## src/rtl/maxpool_relu_layer.sv

```systemverilog
// maxpool_relu_layer: 2x2 signed max-pool followed by ReLU over KERNEL_COUNT square feature maps.
// One window per 6 cycles: four synchronous reads, a capture cycle and a single write.
module maxpool_relu_layer #(
    parameter int KERNEL_COUNT = 4,
    parameter int FM_SIZE      = 13,
    parameter int DATA_W       = 8,
    parameter int ADDR_W       = $clog2(KERNEL_COUNT*16+256)
) (
    input  logic              clk,
    input  logic              rst,
    input  logic              start,
    input  logic [ADDR_W-1:0] src_base,
    input  logic [ADDR_W-1:0] dst_base,
    output logic [ADDR_W-1:0] rd_addr,
    input  logic [DATA_W-1:0] rd_data,
    output logic              wr_en,
    output logic [ADDR_W-1:0] wr_addr,
    output logic [DATA_W-1:0] wr_data,
    output logic              done
);
    localparam int P = FM_SIZE / 2;

    typedef enum logic [2:0] {IDLE, RD0, RD1, RD2, RD3, CAP, WR, DONE} state_t;
    state_t state, state_n;

    logic [15:0] k, pr, pc, k_n, pr_n, pc_n;
    logic [ADDR_W-1:0] src_q, dst_q, src_n, a_nxt, rd_off, wa;
    logic signed [DATA_W-1:0] acc, m, rd_s;
    logic accept, last, adv, row_end, map_end;

    always_ff @(posedge clk or posedge rst)
        if (rst) state <= IDLE;
        else     state <= state_n;

    always_comb begin
        accept  = start && (state == IDLE || state == DONE);
        row_end = pc == 16'(P-1);
        map_end = row_end && pr == 16'(P-1);
        last    = map_end && k == 16'(KERNEL_COUNT-1);
        adv     = state == WR && !last;
        state_n = state;
        case (state)
            IDLE, DONE: state_n = accept ? RD0 : state;
            RD0:        state_n = RD1;
            RD1:        state_n = RD2;
            RD2:        state_n = RD3;
            RD3:        state_n = CAP;
            CAP:        state_n = WR;
            WR:         state_n = last ? DONE : RD0;
            default:    state_n = IDLE;
        endcase
        pc_n  = accept ? '0 : adv ? (row_end ? '0 : pc + 16'd1) : pc;
        pr_n  = accept ? '0 : (adv && row_end) ? (map_end ? '0 : pr + 16'd1) : pr;
        k_n   = accept ? '0 : (adv && map_end) ? k + 16'd1 : k;
        src_n = accept ? src_base : src_q;
        // Address of the window being entered, so rd_addr is already valid in RD0.
        a_nxt = ADDR_W'(32'(src_n) + 32'(k_n)*FM_SIZE*FM_SIZE + 32'(pr_n)*2*FM_SIZE + 32'(pc_n)*2);
        rd_off = state_n == RD1 ? ADDR_W'(1) :
                 state_n == RD2 ? ADDR_W'(FM_SIZE) :
                 state_n == RD3 ? ADDR_W'(FM_SIZE+1) : '0;
        wa    = ADDR_W'(32'(dst_q) + 32'(k)*P*P + 32'(pr)*P + 32'(pc));
        rd_s  = signed'(rd_data);
        m     = rd_s > acc ? rd_s : acc;
    end

    always_ff @(posedge clk or posedge rst)
        if (rst) begin
            src_q   <= '0;
            dst_q   <= '0;
            k       <= '0;
            pr      <= '0;
            pc      <= '0;
            acc     <= '0;
            rd_addr <= '0;
            wr_en   <= 1'b0;
            wr_addr <= '0;
            wr_data <= '0;
            done    <= 1'b0;
        end else begin
            src_q <= src_n;
            dst_q <= accept ? dst_base : dst_q;
            k     <= k_n;
            pr    <= pr_n;
            pc    <= pc_n;
            if (state_n inside {RD0, RD1, RD2, RD3}) rd_addr <= a_nxt + rd_off;
            acc   <= state == RD1 ? rd_s : (state inside {RD2, RD3, CAP}) ? m : acc;
            wr_en <= state == CAP;
            if (state == CAP) begin
                wr_addr <= wa;
                wr_data <= m[DATA_W-1] ? '0 : m;
            end
            done  <= state_n == DONE;
        end
endmodule

```

## config.mk

```make
export PLATFORM = ihp-sg13g2
export DESIGN_NAME = maxpool_relu_layer
export DESIGN_NICKNAME = d
export VERILOG_FILES = /design/src/rtl/maxpool_relu_layer.sv
export SDC_FILE = /design/constraint.sdc
export NUM_CORES = 1
export LEC_CHECK = 0
export BUFFER_PORTS_ARGS = -buffer_cell sg13g2_buf_1
export CAP_MARGIN = 25
export CORE_MARGIN = 20
export CORE_UTILIZATION = 50
export DETAILED_ROUTE_END_ITERATION = 10
export MAX_ROUTING_LAYER = Metal4
export PLACE_DENSITY_LB_ADDON = 0.12
export SYNTH_ARGS = -nofsm -noshare
export SYNTH_HDL_FRONTEND = slang
export SYNTH_SLANG_ARGS = --single-unit
```

## constraint.sdc

```tcl
create_clock -name clk -period 6.18 [get_ports clk]
set_clock_uncertainty 0.2 [all_clocks]
set_input_delay 1.236 -clock clk [delete_from_list [all_inputs] [get_ports clk]]
set_output_delay 1.236 -clock clk [all_outputs]
set_load 0.005 [all_outputs]
```

## Word-level counts from Yosys, hierarchy flattened

Cells that the tools add are included.

- Flip-flop bits (word level): 105
- Bits of input ports: 29
- Output and inout port bits: 28
- Word-level logic and storage cells: 76

- Add/sub/neg operators: 10
- Multipliers: 6
- $lt $le $gt $ge: 1
- Equal/unequal tests: 15
- Muxes and demuxes: 19
- Reduce and logical (&&, ||, !) cells: 13

Operators by type and width:

| kind | count |
|---|---|
| 16-bit 2-to-1 mux | 8 |
| 9-bit adder | 6 |
| 16-bit by 1-bit adder with 16-bit output (second input constant) | 3 |
| 16-bit by 3-bit == test with 1-bit output (second input constant) | 2 |
| 8-bit 2-to-1 mux | 3 |
| 3-bit case mux with 7 select lines | 1 |
| 16-bit by 4-bit multiplier with 20-bit output (second input constant) | 1 |
| 20-bit by 4-bit multiplier with 9-bit output (second input constant) | 1 |
| 3-bit == test (second input constant) | 6 |
| 16-bit by 2-bit multiplier with 18-bit output (second input constant) | 1 |
| 18-bit by 2-bit multiplier with 7-bit output (second input constant) | 1 |
| 16-bit by 2-bit == test with 1-bit output (second input constant) | 1 |
| 16-bit by 2-bit multiplier with 8-bit output (second input constant) | 1 |
| 16-bit by 4-bit multiplier with 8-bit output (second input constant) | 1 |
| 3-bit by 2-bit == test with 1-bit output (second input constant) | 4 |
| 4-bit 2-to-1 mux | 3 |
| 9-bit by 4-bit adder with 9-bit output | 1 |
| 9-bit 2-to-1 mux | 1 |
| 8-bit greater-than comparator | 1 |
| 7-bit 2-to-1 mux | 1 |
| 3-bit by 1-bit == test with 1-bit output (second input constant) | 2 |
| 1-bit logical AND | 6 |
| 3-bit 2-to-1 mux | 2 |
| 4-bit nonzero test | 1 |
| 6 further kinds | 6 |

## Depth between registers and ports, before layout

Gate-level depths: netlist of the first run.

- Word-level depth: 14
- Gate-level depth with buffers: 30

## Worst setup path after synthesis of the first run

OpenSTA, ideal clock, no wires.

- Kind: in2reg
- From: input start
- To: register rd_addr[7]
- Data arrival time: 4.001 ns
- Required time: 5.858 ns
- Path slack: 1.858 ns
- Stages on the path: 28
- Cells stage by stage: buf_2 -> and4_1 -> buf_1 -> a21o_1 -> buf_2 -> nor2_1 -> a221oi_1 -> and3_1 -> buf_2 -> o21ai_1 -> buf_4 -> a21oi_1 -> o21ai_1 -> buf_8 -> a22oi_1 -> buf_4 -> or3_1 -> buf_2 -> a22oi_1 -> buf_4 -> or4_1 -> buf_2 -> a21o_1 -> a221oi_1 -> a21o_1 -> o21ai_1 -> xnor2_1 -> mux2_1

- Longest elaborated chain between the ends: 8
- Elaborated cells between the ends (all ways): 22
- Those cells by class: add/sub: 4; mul: 3; eq/ne: 4; mux: 9; reduce/logical: 2

RTL lines:

| element | RTL line | RTL |
|---|---|---|
| start: declaration | 11 | `input logic start,` |
| 1-bit logical AND (*) | 36 | `accept = start && (state == IDLE \|\| state == DONE);` |
| 16-bit 2-to-1 mux or 3-bit 2-to-1 mux (tied branches) | 54, 43 |  |
| 16-bit by 4-bit multiplier with 20-bit output or 3-bit case mux with 7 select lines (tied branches) | 57, 42 |  |
| 20-bit by 4-bit multiplier with 9-bit output or 3-bit == test (tied branches) | 57, 60, 85 |  |
| 9-bit adder or 4-bit 2-to-1 mux (tied branches) | 57, 60 |  |
| 9-bit adder or 4-bit 2-to-1 mux (tied branches) | 57, 59 |  |
| 9-bit adder or 4-bit 2-to-1 mux (tied branches) | 57, 58 |  |
| 9-bit by 4-bit adder with 9-bit output | 85 | `if (state_n inside {RD0, RD1, RD2, RD3}) rd_addr <= a_nxt + rd_off;` |
| end signal: assignment | 85 |  |
| end: declaration | 14 | `output logic [ADDR_W-1:0] rd_addr,` |

Mark *: on every way between the ends. The rest lies on a longest branch, timed or not.
A chain may end at the register's enable or synchronous reset.

## Worst setup path after layout of the first run

- From: input start
- To: register rd_addr[8]

Same word-level chain as after synthesis.

==> results of run 1 <==
==> per-layer routing <==
| layer | part of all wire [%] | global-route usage (%) | up-vias |
|---|---|---|---|
| Metal1 | - | - | 5330 |
| Metal4 | 4.5 | 0.03778 | 0 |
| Metal2 | 49 | 23.60 | 4774 |
| Metal3 | 46 | 15.78 | 307 |
| Metal5 | 0 | - | - |
==> through the flow <==
step	area, um2	util [%]
floorplan	19900	-
global placement	19020	48.57
finish	19810	50.60
detailed placement	19020	48.57
CTS	19810	50.60
global route	19810	50.60
==> synthesized netlist by cell type, types with 35 or more instances <==
cell type	instances	area [um2]
and2_1	47	426.4
nand3_1	55	499.0
mux2_1	47	852.8
nand2_1	175	1270
xor2_1	35	508.0
a221oi_1	44	638.7
nor2_1	131	950.7
buf_1	106	769.3
a21oi_1	85	771.1
xnor2_1	119	1727
dfrbpq_1	104	5095
o21ai_1	163	1479
inv_1	72	391.9
a22oi_1	41	444.8
buf_2	57	517.1
==> power breakdown <==
part | internal, mW | switching, mW | total, mW
combinational | 0.0236 | 0.0290 | 0.0528
sequential | 0.891 | 0.00763 | 0.899
clock | 0.392 | 0.220 | 0.614
==> registers in the layout (all words and copies together), names as in the netlist <==
register	cells
src_q	9
rd_addr	9
acc	8
state	3
dst_q	9
pc	16
pr	16
wr_en	1
wr_addr	9
wr_data	7
k	16
done	1
==> worst register-to-register path, stage delays in order (launching register included) <==
cell and delay, ps:
dfrbpq_1 310, nor2b_1 210, nand3_1 160, nor2_2 200, buf_1 170, nand4_1 370, o21ai_1 470, a221oi_1 290
a221oi_1 390, buf_1 220, a22oi_1 180, o21ai_1 190, a22oi_1 210, or4_1 290, a21o_1 160, a221oi_1 160
a21o_1 130, o21ai_1 70, xnor2_1 100, mux2_1 110
==> cell families (layout without fill, tap and decap cells) <==
kind of cell | count (synthesis) | after routing | synth area share (%)
and+or+nand+nor | 631 | 631 | 28.55
AOI/OAI and AO/OA | 361 | 361 | 18.55
buffers and inverters | 274 | 243 | 11.74
xor gates and xnor gates | 154 | 154 | 11.23
DFF | 104 | 104 | 25.60
muxes | 47 | 47 | 4.285
other | 1 | 1 | 0.03647
==> layout make-up <==
class	count	area, um2	share of cell area, %
tie	1	7.258	0.03663
sequential	104	5095	25.72
timing repair buffer	145	1052	5.312
inverter	73	399.2	2.015
clock buffer	17	749.3	3.782
clock inverter	8	43.55	0.2198
multi-input combinational	1193	12460	62.92
==> final timing paths <==
kind	end	slack (ps)	depth (start not counted)
min	wr_addr[3]	80	2
max	rd_addr[8]	1440	20
min in group asynchronous	src_q[1]	1020	2
min reg2reg	wr_addr[3]	80	2
max in group asynchronous	pr[10]	3470	7
max reg2reg	rd_addr[7]	1490	19
==> results.toml, run 1 <==
[worst_hold_path]
min_from = "wr_addr[3]"
holdCritPathClass = "register to register"

[critical_path]
startpoint = "start"
arrival_ps = 4720
worstSetupPathType = "primary input to register"
cpMaxStageDelayCell = "a221oi_1"
cp-end-kind = "register"
r2r-start = "pr[0]"
crit_family = "compound AO/OA/AOI/OAI gates"
start_kind = "primary input"
cpPeakStageDelay_ps = 390
worstPathCellList = "buf_1 -> and4_1 -> a21o_1 -> buf_1 -> buf_1 -> nor3_1 -> a221oi_1 -> xnor2_1 -> or3_1 -> and2_1 -> xnor2_1 -> mux2_1 -> a221oi_1 -> a22oi_1 -> a21o_1 -> o21ai_1 -> a221oi_1 -> or4_1 -> a22oi_1 -> nand3b_1"
critPathBufInv = 3
worstPathMaxFanout = 8
required_ps = 6160

[timing]
min_period_ps = 4736
setup_viol = 0
worst_pin_slew_ps = 505.7
fin_tns_setup_ps = 0
drv_fanout = 1
finalCritPeriodShare_pct = 76.64
hold_violations = 0
finalMaxSlewViolations = 0
finalWorstSetupSlack_ps = 1444
whs_ps = 79.23
relSlewSlack_pct = 79.83
max_freq_ghz = 0.2111
rsz0062_at_grt = "false"

[global_routing]
grt_max_degree = 17
grt_usage_pct = 13.37
antenna_found_initial = 0
overflow = 0
grt_pass1_vias = 10110
grt_pass1_wl_um = 66100

[die]
core_um2 = 39150
pin_count = 57
dieHeight_um = 239.5
rows = 52
nWellTaps = 0
die_area_um2 = 57370
die-width_um = 239.5
start_util_pct = 50.83

[clock_network]
post_cts_resized = 0
numCtsBuffers = 17
clk_latency_ps = 310
tritoncts = "built"
clockBufferDepth = 2
clkTransAtPathRegs_ps = 30
cts-root-buf = "buf_8"
cts_sinks = 104
postCtsHoldBufs = 0
htree_levels = 4
cts_setup_buffers = 0

[finish]
n_antenna_cell = 0
layout_common_cells = "nand2_1, o21ai_1, buf_1"
final_common_cell = "nand2_1"
syn_to_final_growth_pct = -0.4651
layout.filler_cells = 2347
final_nets = 1564
final-instance-count-excl-fill = 1541
drive_above_1_share_pct = 2.661

[synthesis]
ys_seq_area_share_pct = 25.60
syn_inst = 1572
syn_avg_cell_area_um2 = 12.66
netlist-cell-type-count = 38
ys_ff_latch = 104
syn-num-nets = 1601
synth.cell_area_um2 = 19900
yosys_warnings = 1
synth_ff_type = "dfrbpq_1"

[power]
power_mw = 1.565
vdd_drop_max_uv = 1679
p_leak_nw = 1299
power_density_nw_per_um2 = 79.02

[route]
metal3RoutedLength_um = 19480
viasPerCell = 6.756
drtIter0Drc = 663
first_pass_iters = 5
route.detailed.drc = 0
wl_per_cell_um = 27.39
wl_metal2_um = 20850
wl_metal4_um = 1881
vias = 10410
final_antenna_net_count = 0
wirelength_um = 42210

[run_status]
violations = "fanout limit"
outcome = "complete, but fails checks"

[place]
dp.cells = 1516
hpwl_um = 34270
place_ws_ps = 1157
port_buffers = 55
place.gp.congestion = 0.6111

[job]
max-cap-violations = 0
Power figures use the tool's default switching activity.
==> run 2, diff against run 1 <==
==> constraint.sdc (replaced) <==
create_clock -name clk -period 3.95 [get_ports clk]
set_clock_uncertainty 0.2 [all_clocks]
set_input_delay 0.79 -clock clk [delete_from_list [all_inputs] [get_ports clk]]
set_output_delay 0.79 -clock clk [all_outputs]
set_load 0.005 [all_outputs]
==> results.toml, run 2 (synthesis results as in run 1) <==
[run_status]
outcome = "complete, but fails checks"
violations = "fanout limit"

[route]
wl_metal4_um = 2241
route.detailed.drc = 0
first_pass_iters = 5
drtIter0Drc = 689
vias = 11100
dr.max_layer_used = "Metal4"
viasPerCell = 6.424
final_antenna_net_count = 0
metal3RoutedLength_um = 19770
wirelength_um = 43990
wl_metal2_um = 21980
wl_per_cell_um = 25.46

[finish]
final_common_cell = "buf_1"
layout_common_cells = "buf_1, nand2_1, o21ai_1"
drive_above_1_share_pct = 7.002
fin_area_um2 = 21460
layout.filler_cells = 2346
syn_to_final_growth_pct = 7.794
final_nets = 1751
post-route-util_pct = 54.80
biggestRegsByFlops = "k x16, pc x16, pr x16"
n_antenna_cell = 0

[timing]
drv_fanout = 1
hold_violations = 0
setup_viol = 0
worst_pin_slew_ps = 360.2
max_freq_ghz = 0.2705
relSlewSlack_pct = 85.63
finalMaxSlewViolations = 0
min_period_ps = 3697
finalCritPeriodShare_pct = 93.59

[critical_path]
reg2reg_to = "rd_addr[7]"
start_kind = "primary input"
reg2reg_depth = 24
r2r_slack_ps = 280
r2r-start = "pc[11]"
arrival_ps = 3680
required_ps = 3930
worstPathMaxFanout = 5
cp-end-kind = "register"
worstSetupPathType = "primary input to register"

[global_routing]
grt_pass1_wl_um = 68520
antenna_found_initial = 0
overflow = 0
grt_usage_pct = 13.84
grt_pass1_vias = 10700
grt_max_degree = 17

[die]
core_um2 = 39150
start_util_pct = 50.83
dieHeight_um = 239.5
die_area_um2 = 57370
die-width_um = 239.5
nWellTaps = 0
rows = 52
pin_count = 57

[worst_hold_path]
holdCritPathClass = "register to register"
min_from = "wr_addr[0]"
holdPathEnd = "wr_addr[0]"
min_path_cells = 2

[place]
place_area_um2 = 20020
place.gp.congestion = 0.6271
port_buffers = 55
hpwl_um = 35580

[power]
p_leak_nw = 1195
power_density_nw_per_um2 = 114.5
power_mw = 2.457
vdd_drop_max_uv = 3959

[clock_network]
clk_latency_ps = 320
tritoncts = "built"
htree_levels = 4
cts-root-buf = "buf_8"
clockBufferDepth = 2
cts_sinks = 104
clkTransAtPathRegs_ps = 30
numCtsBuffers = 17

[job]
max-cap-violations = 0
run 2: final cells by class:
class / count / area (um2) / area share, %
flip-flops and latches: 104 / 5104 / 23.79
clock inverters: 8 / 43.55 / 0.2030
tie cells: 1 / 7.258 / 0.03383
clock buffers: 17 / 749.3 / 3.493
repair buffers: 332 / 2524 / 11.76
multi-input cells: 1193 / 12620 / 58.83
inverters: 73 / 404.6 / 1.886
run 2: worst max-delay path, stage by stage:
cell and delay, ps:
buf_1 100, and4_2 230, a21o_2 120, nor2_1 60, a221oi_1 170, and3_2 210
o21ai_1 110, a21o_1 170, a22oi_1 160, buf_1 170, mux2_1 220, nor3_1 150
nor4_1 80, or4_1 220, a21o_1 140, a221oi_1 170, a21o_1 130, o21ai_1 70
xnor2_1 100, mux2_1 110
run 2: timing repair:
item | 4_1_cts | 5_1_grt
setup endpoints to repair | 0 | 4
setup buffers | 0 | 55
resized for setup | 0 | 51
hold buffers | 0 | 0
run 2: per-stage QoR:
stage,setup TNS (ps),setup WS (ps),hold slack (ps),std cells
2_1_floorplan,0,73.51,69.92,1572
3_3_place_gp,-203.9,-100.7,69.23,1648
3_5_place_dp,-358.2,-165.4,73.90,1648
4_1_cts,0,11.61,82.65,1673
5_1_grt,-39.43,-38.26,94.77,1728
6_report,0,253.0,79.30,1728
run 2: metal layers:
layer,GRT usage [%],vias to the layer above
Metal1,-,5700
Metal2,24.48,5014
Metal3,16.04,386
Metal4,0.3929,0
Metal5,-,-
run 2: worst max path at each step:
| stage | startpoint | end | cells past startpoint |
|---|---|---|---|
| 6_report | start | rd_addr[7] | 20 |
| 4_1_cts | pc[8] | rd_addr[8] | 21 |
| 3_3_place_gp | start | rd_addr[8] | 20 |
| 2_1_floorplan | start | rd_addr[7] | 28 |
| 3_5_place_dp | start | rd_addr[8] | 20 |
| 5_1_grt | pr[8] | rd_addr[8] | 23 |
run 2: where the power goes:
group / switching [mW] / total [mW] / internal (mW)
combinational: 0.0459 / 0.0833 / 0.0373
sequential: 0.0121 / 1.41 / 1.40
clock: 0.351 / 0.966 / 0.614
==> run 3, diff against run 2 <==
--- a/config.mk
+++ b/config.mk
@@ -8,7 +8,7 @@
 export BUFFER_PORTS_ARGS = -buffer_cell sg13g2_buf_1
 export CAP_MARGIN = 25
 export CORE_MARGIN = 20
-export CORE_UTILIZATION = 50
+export CORE_UTILIZATION = 40
 export DETAILED_ROUTE_END_ITERATION = 10
 export MAX_ROUTING_LAYER = Metal4
 export PLACE_DENSITY_LB_ADDON = 0.12
==> results.toml, run 3 (synthesis results as in run 1) <==
[route]
final_antenna_net_count = 0
wl_metal2_um = 23420
first_pass_iters = 5
wirelength_um = 46290
drtIter0Drc = 546
vias = 11140
viasPerCell = 6.286
wl_per_cell_um = 26.13
route.detailed.drc = 0
wl_metal4_um = 1869
metal3RoutedLength_um = 21010

[finish]
final_common_cell = "buf_1"
biggestRegsByFlops = "k x16, pc x16, pr x16"
layout_common_cells = "buf_1, nand2_1, o21ai_1"
layout.filler_cells = 3149
syn_to_final_growth_pct = 9.134
n_antenna_cell = 0
final-instance-count-excl-fill = 1772
fin_area_um2 = 21720
drive_above_1_share_pct = 5.474
final_nets = 1795
post-route-util_pct = 44.49

[global_routing]
grt_pass1_wl_um = 71260
grt_usage_pct = 12.10
grt_pass1_vias = 10870
antenna_found_initial = 0
overflow = 0
grt_max_degree = 17

[place]
port_buffers = 55
hpwl_um = 38010
place_ws_ps = -61.38
place_area_um2 = 20540
place.gp.congestion = 0.6093
dp.cells = 1712

[die]
dieHeight_um = 263.1
rows = 58
pin_count = 57
die-width_um = 263.1
core_um2 = 48830
start_util_pct = 40.76
die_area_um2 = 69210
nWellTaps = 0

[timing]
finalWorstSetupSlack_ps = 232.9
fin_tns_setup_ps = 0
whs_ps = 78.74
worst_pin_slew_ps = 322.5
min_period_ps = 3717
max_freq_ghz = 0.2690
setup_viol = 0
relSlewSlack_pct = 87.14
finalMaxSlewViolations = 0
hold_violations = 0
finalCritPeriodShare_pct = 94.10
drv_fanout = 1

[clock_network]
cts-root-buf = "buf_8"
numCtsBuffers = 17
htree_levels = 4
clockBufferDepth = 2
tritoncts = "built"
clkTransAtPathRegs_ps = 30
clk_latency_ps = 300
postCtsHoldBufs = 0
cts_sinks = 104

[worst_hold_path]
holdCritPathClass = "register to register"
min_from = "wr_addr[4]"

[critical_path]
startpoint = "start"
worstPathMaxFanout = 8
required_ps = 3930
start_kind = "primary input"
r2r-start = "pr[8]"
worstSetupPathType = "primary input to register"
cp-end-kind = "register"
arrival_ps = 3700

[power]
p_leak_nw = 1779
vdd_drop_max_uv = 2729
power_mw = 2.462
power_density_nw_per_um2 = 113.3

[job]
max-cap-violations = 0

[run_status]
violations = "fanout limit"
outcome = "complete, but fails checks"
==> run 3: changes by cell type in the layout (fill, tap and decap cells not counted), sizes merged <==
cell,change
buf,+44
==> run 3: worst paths after layout <==
kind,end,depth (start not counted),slack (ps)
worst max register to register,rd_addr[8],22,240
worst min register to register,wr_addr[4],2,80
worst max-delay path,rd_addr[8],23,230
worst min-delay path,wr_addr[4],2,80
min in group asynchronous,done,2,700
max in group asynchronous,k[11],5,2130
==> run 3: final cells by class <==
| class | instances | area (um2) | share of cell area (%) |
|---|---|---|---|
| multi-input cells | 1193 | 12550 | 57.79 |
| inverters | 73 | 399.2 | 1.838 |
| clock inverters | 8 | 43.55 | 0.2005 |
| flip-flops and latches | 104 | 5095 | 23.45 |
| tie cells | 1 | 7.258 | 0.03341 |
| clock buffers | 17 | 749.3 | 3.450 |
| repair buffers | 376 | 2874 | 13.23 |
==> run 3: repair_timing <==
action / in CTS / in global routing
setup buffers: 0 / 35
setup endpoints to repair: 0 / 3
resized for setup: 0 / 19
==> run 3: power by group <==
group / internal (mW) / switching, mW
clock: 0.613 / 0.356
sequential: 1.39 / 0.0122
combinational: 0.0374 / 0.0463
total: 2.05 / 0.415
==> run 3: worst max-delay path: stages <==
cell	delay [ps]
buf_1	80
and4_1	190
a21o_1	140
buf_2	130
buf_4	100
buf_1	170
buf_1	110
nor2_1	50
nand2_1	50
mux2_1	130
o21ai_1	70
a21oi_1	140
nand2_1	130
a221oi_1	190
or4_1	170
a221oi_1	70
nor4_1	240
a21oi_1	120
or3_1	180
and3_1	100
o21ai_1	130
a22oi_1	100
nand3b_1	100
==> run 3: routing by layer <==
| metal | GRT usage [%] | part of all wire, % |
|---|---|---|
| Metal3 | 14.23 | 45 |
| Metal5 | - | 0 |
| Metal2 | 21.19 | 51 |
| Metal4 | 0.2893 | 4.0 |
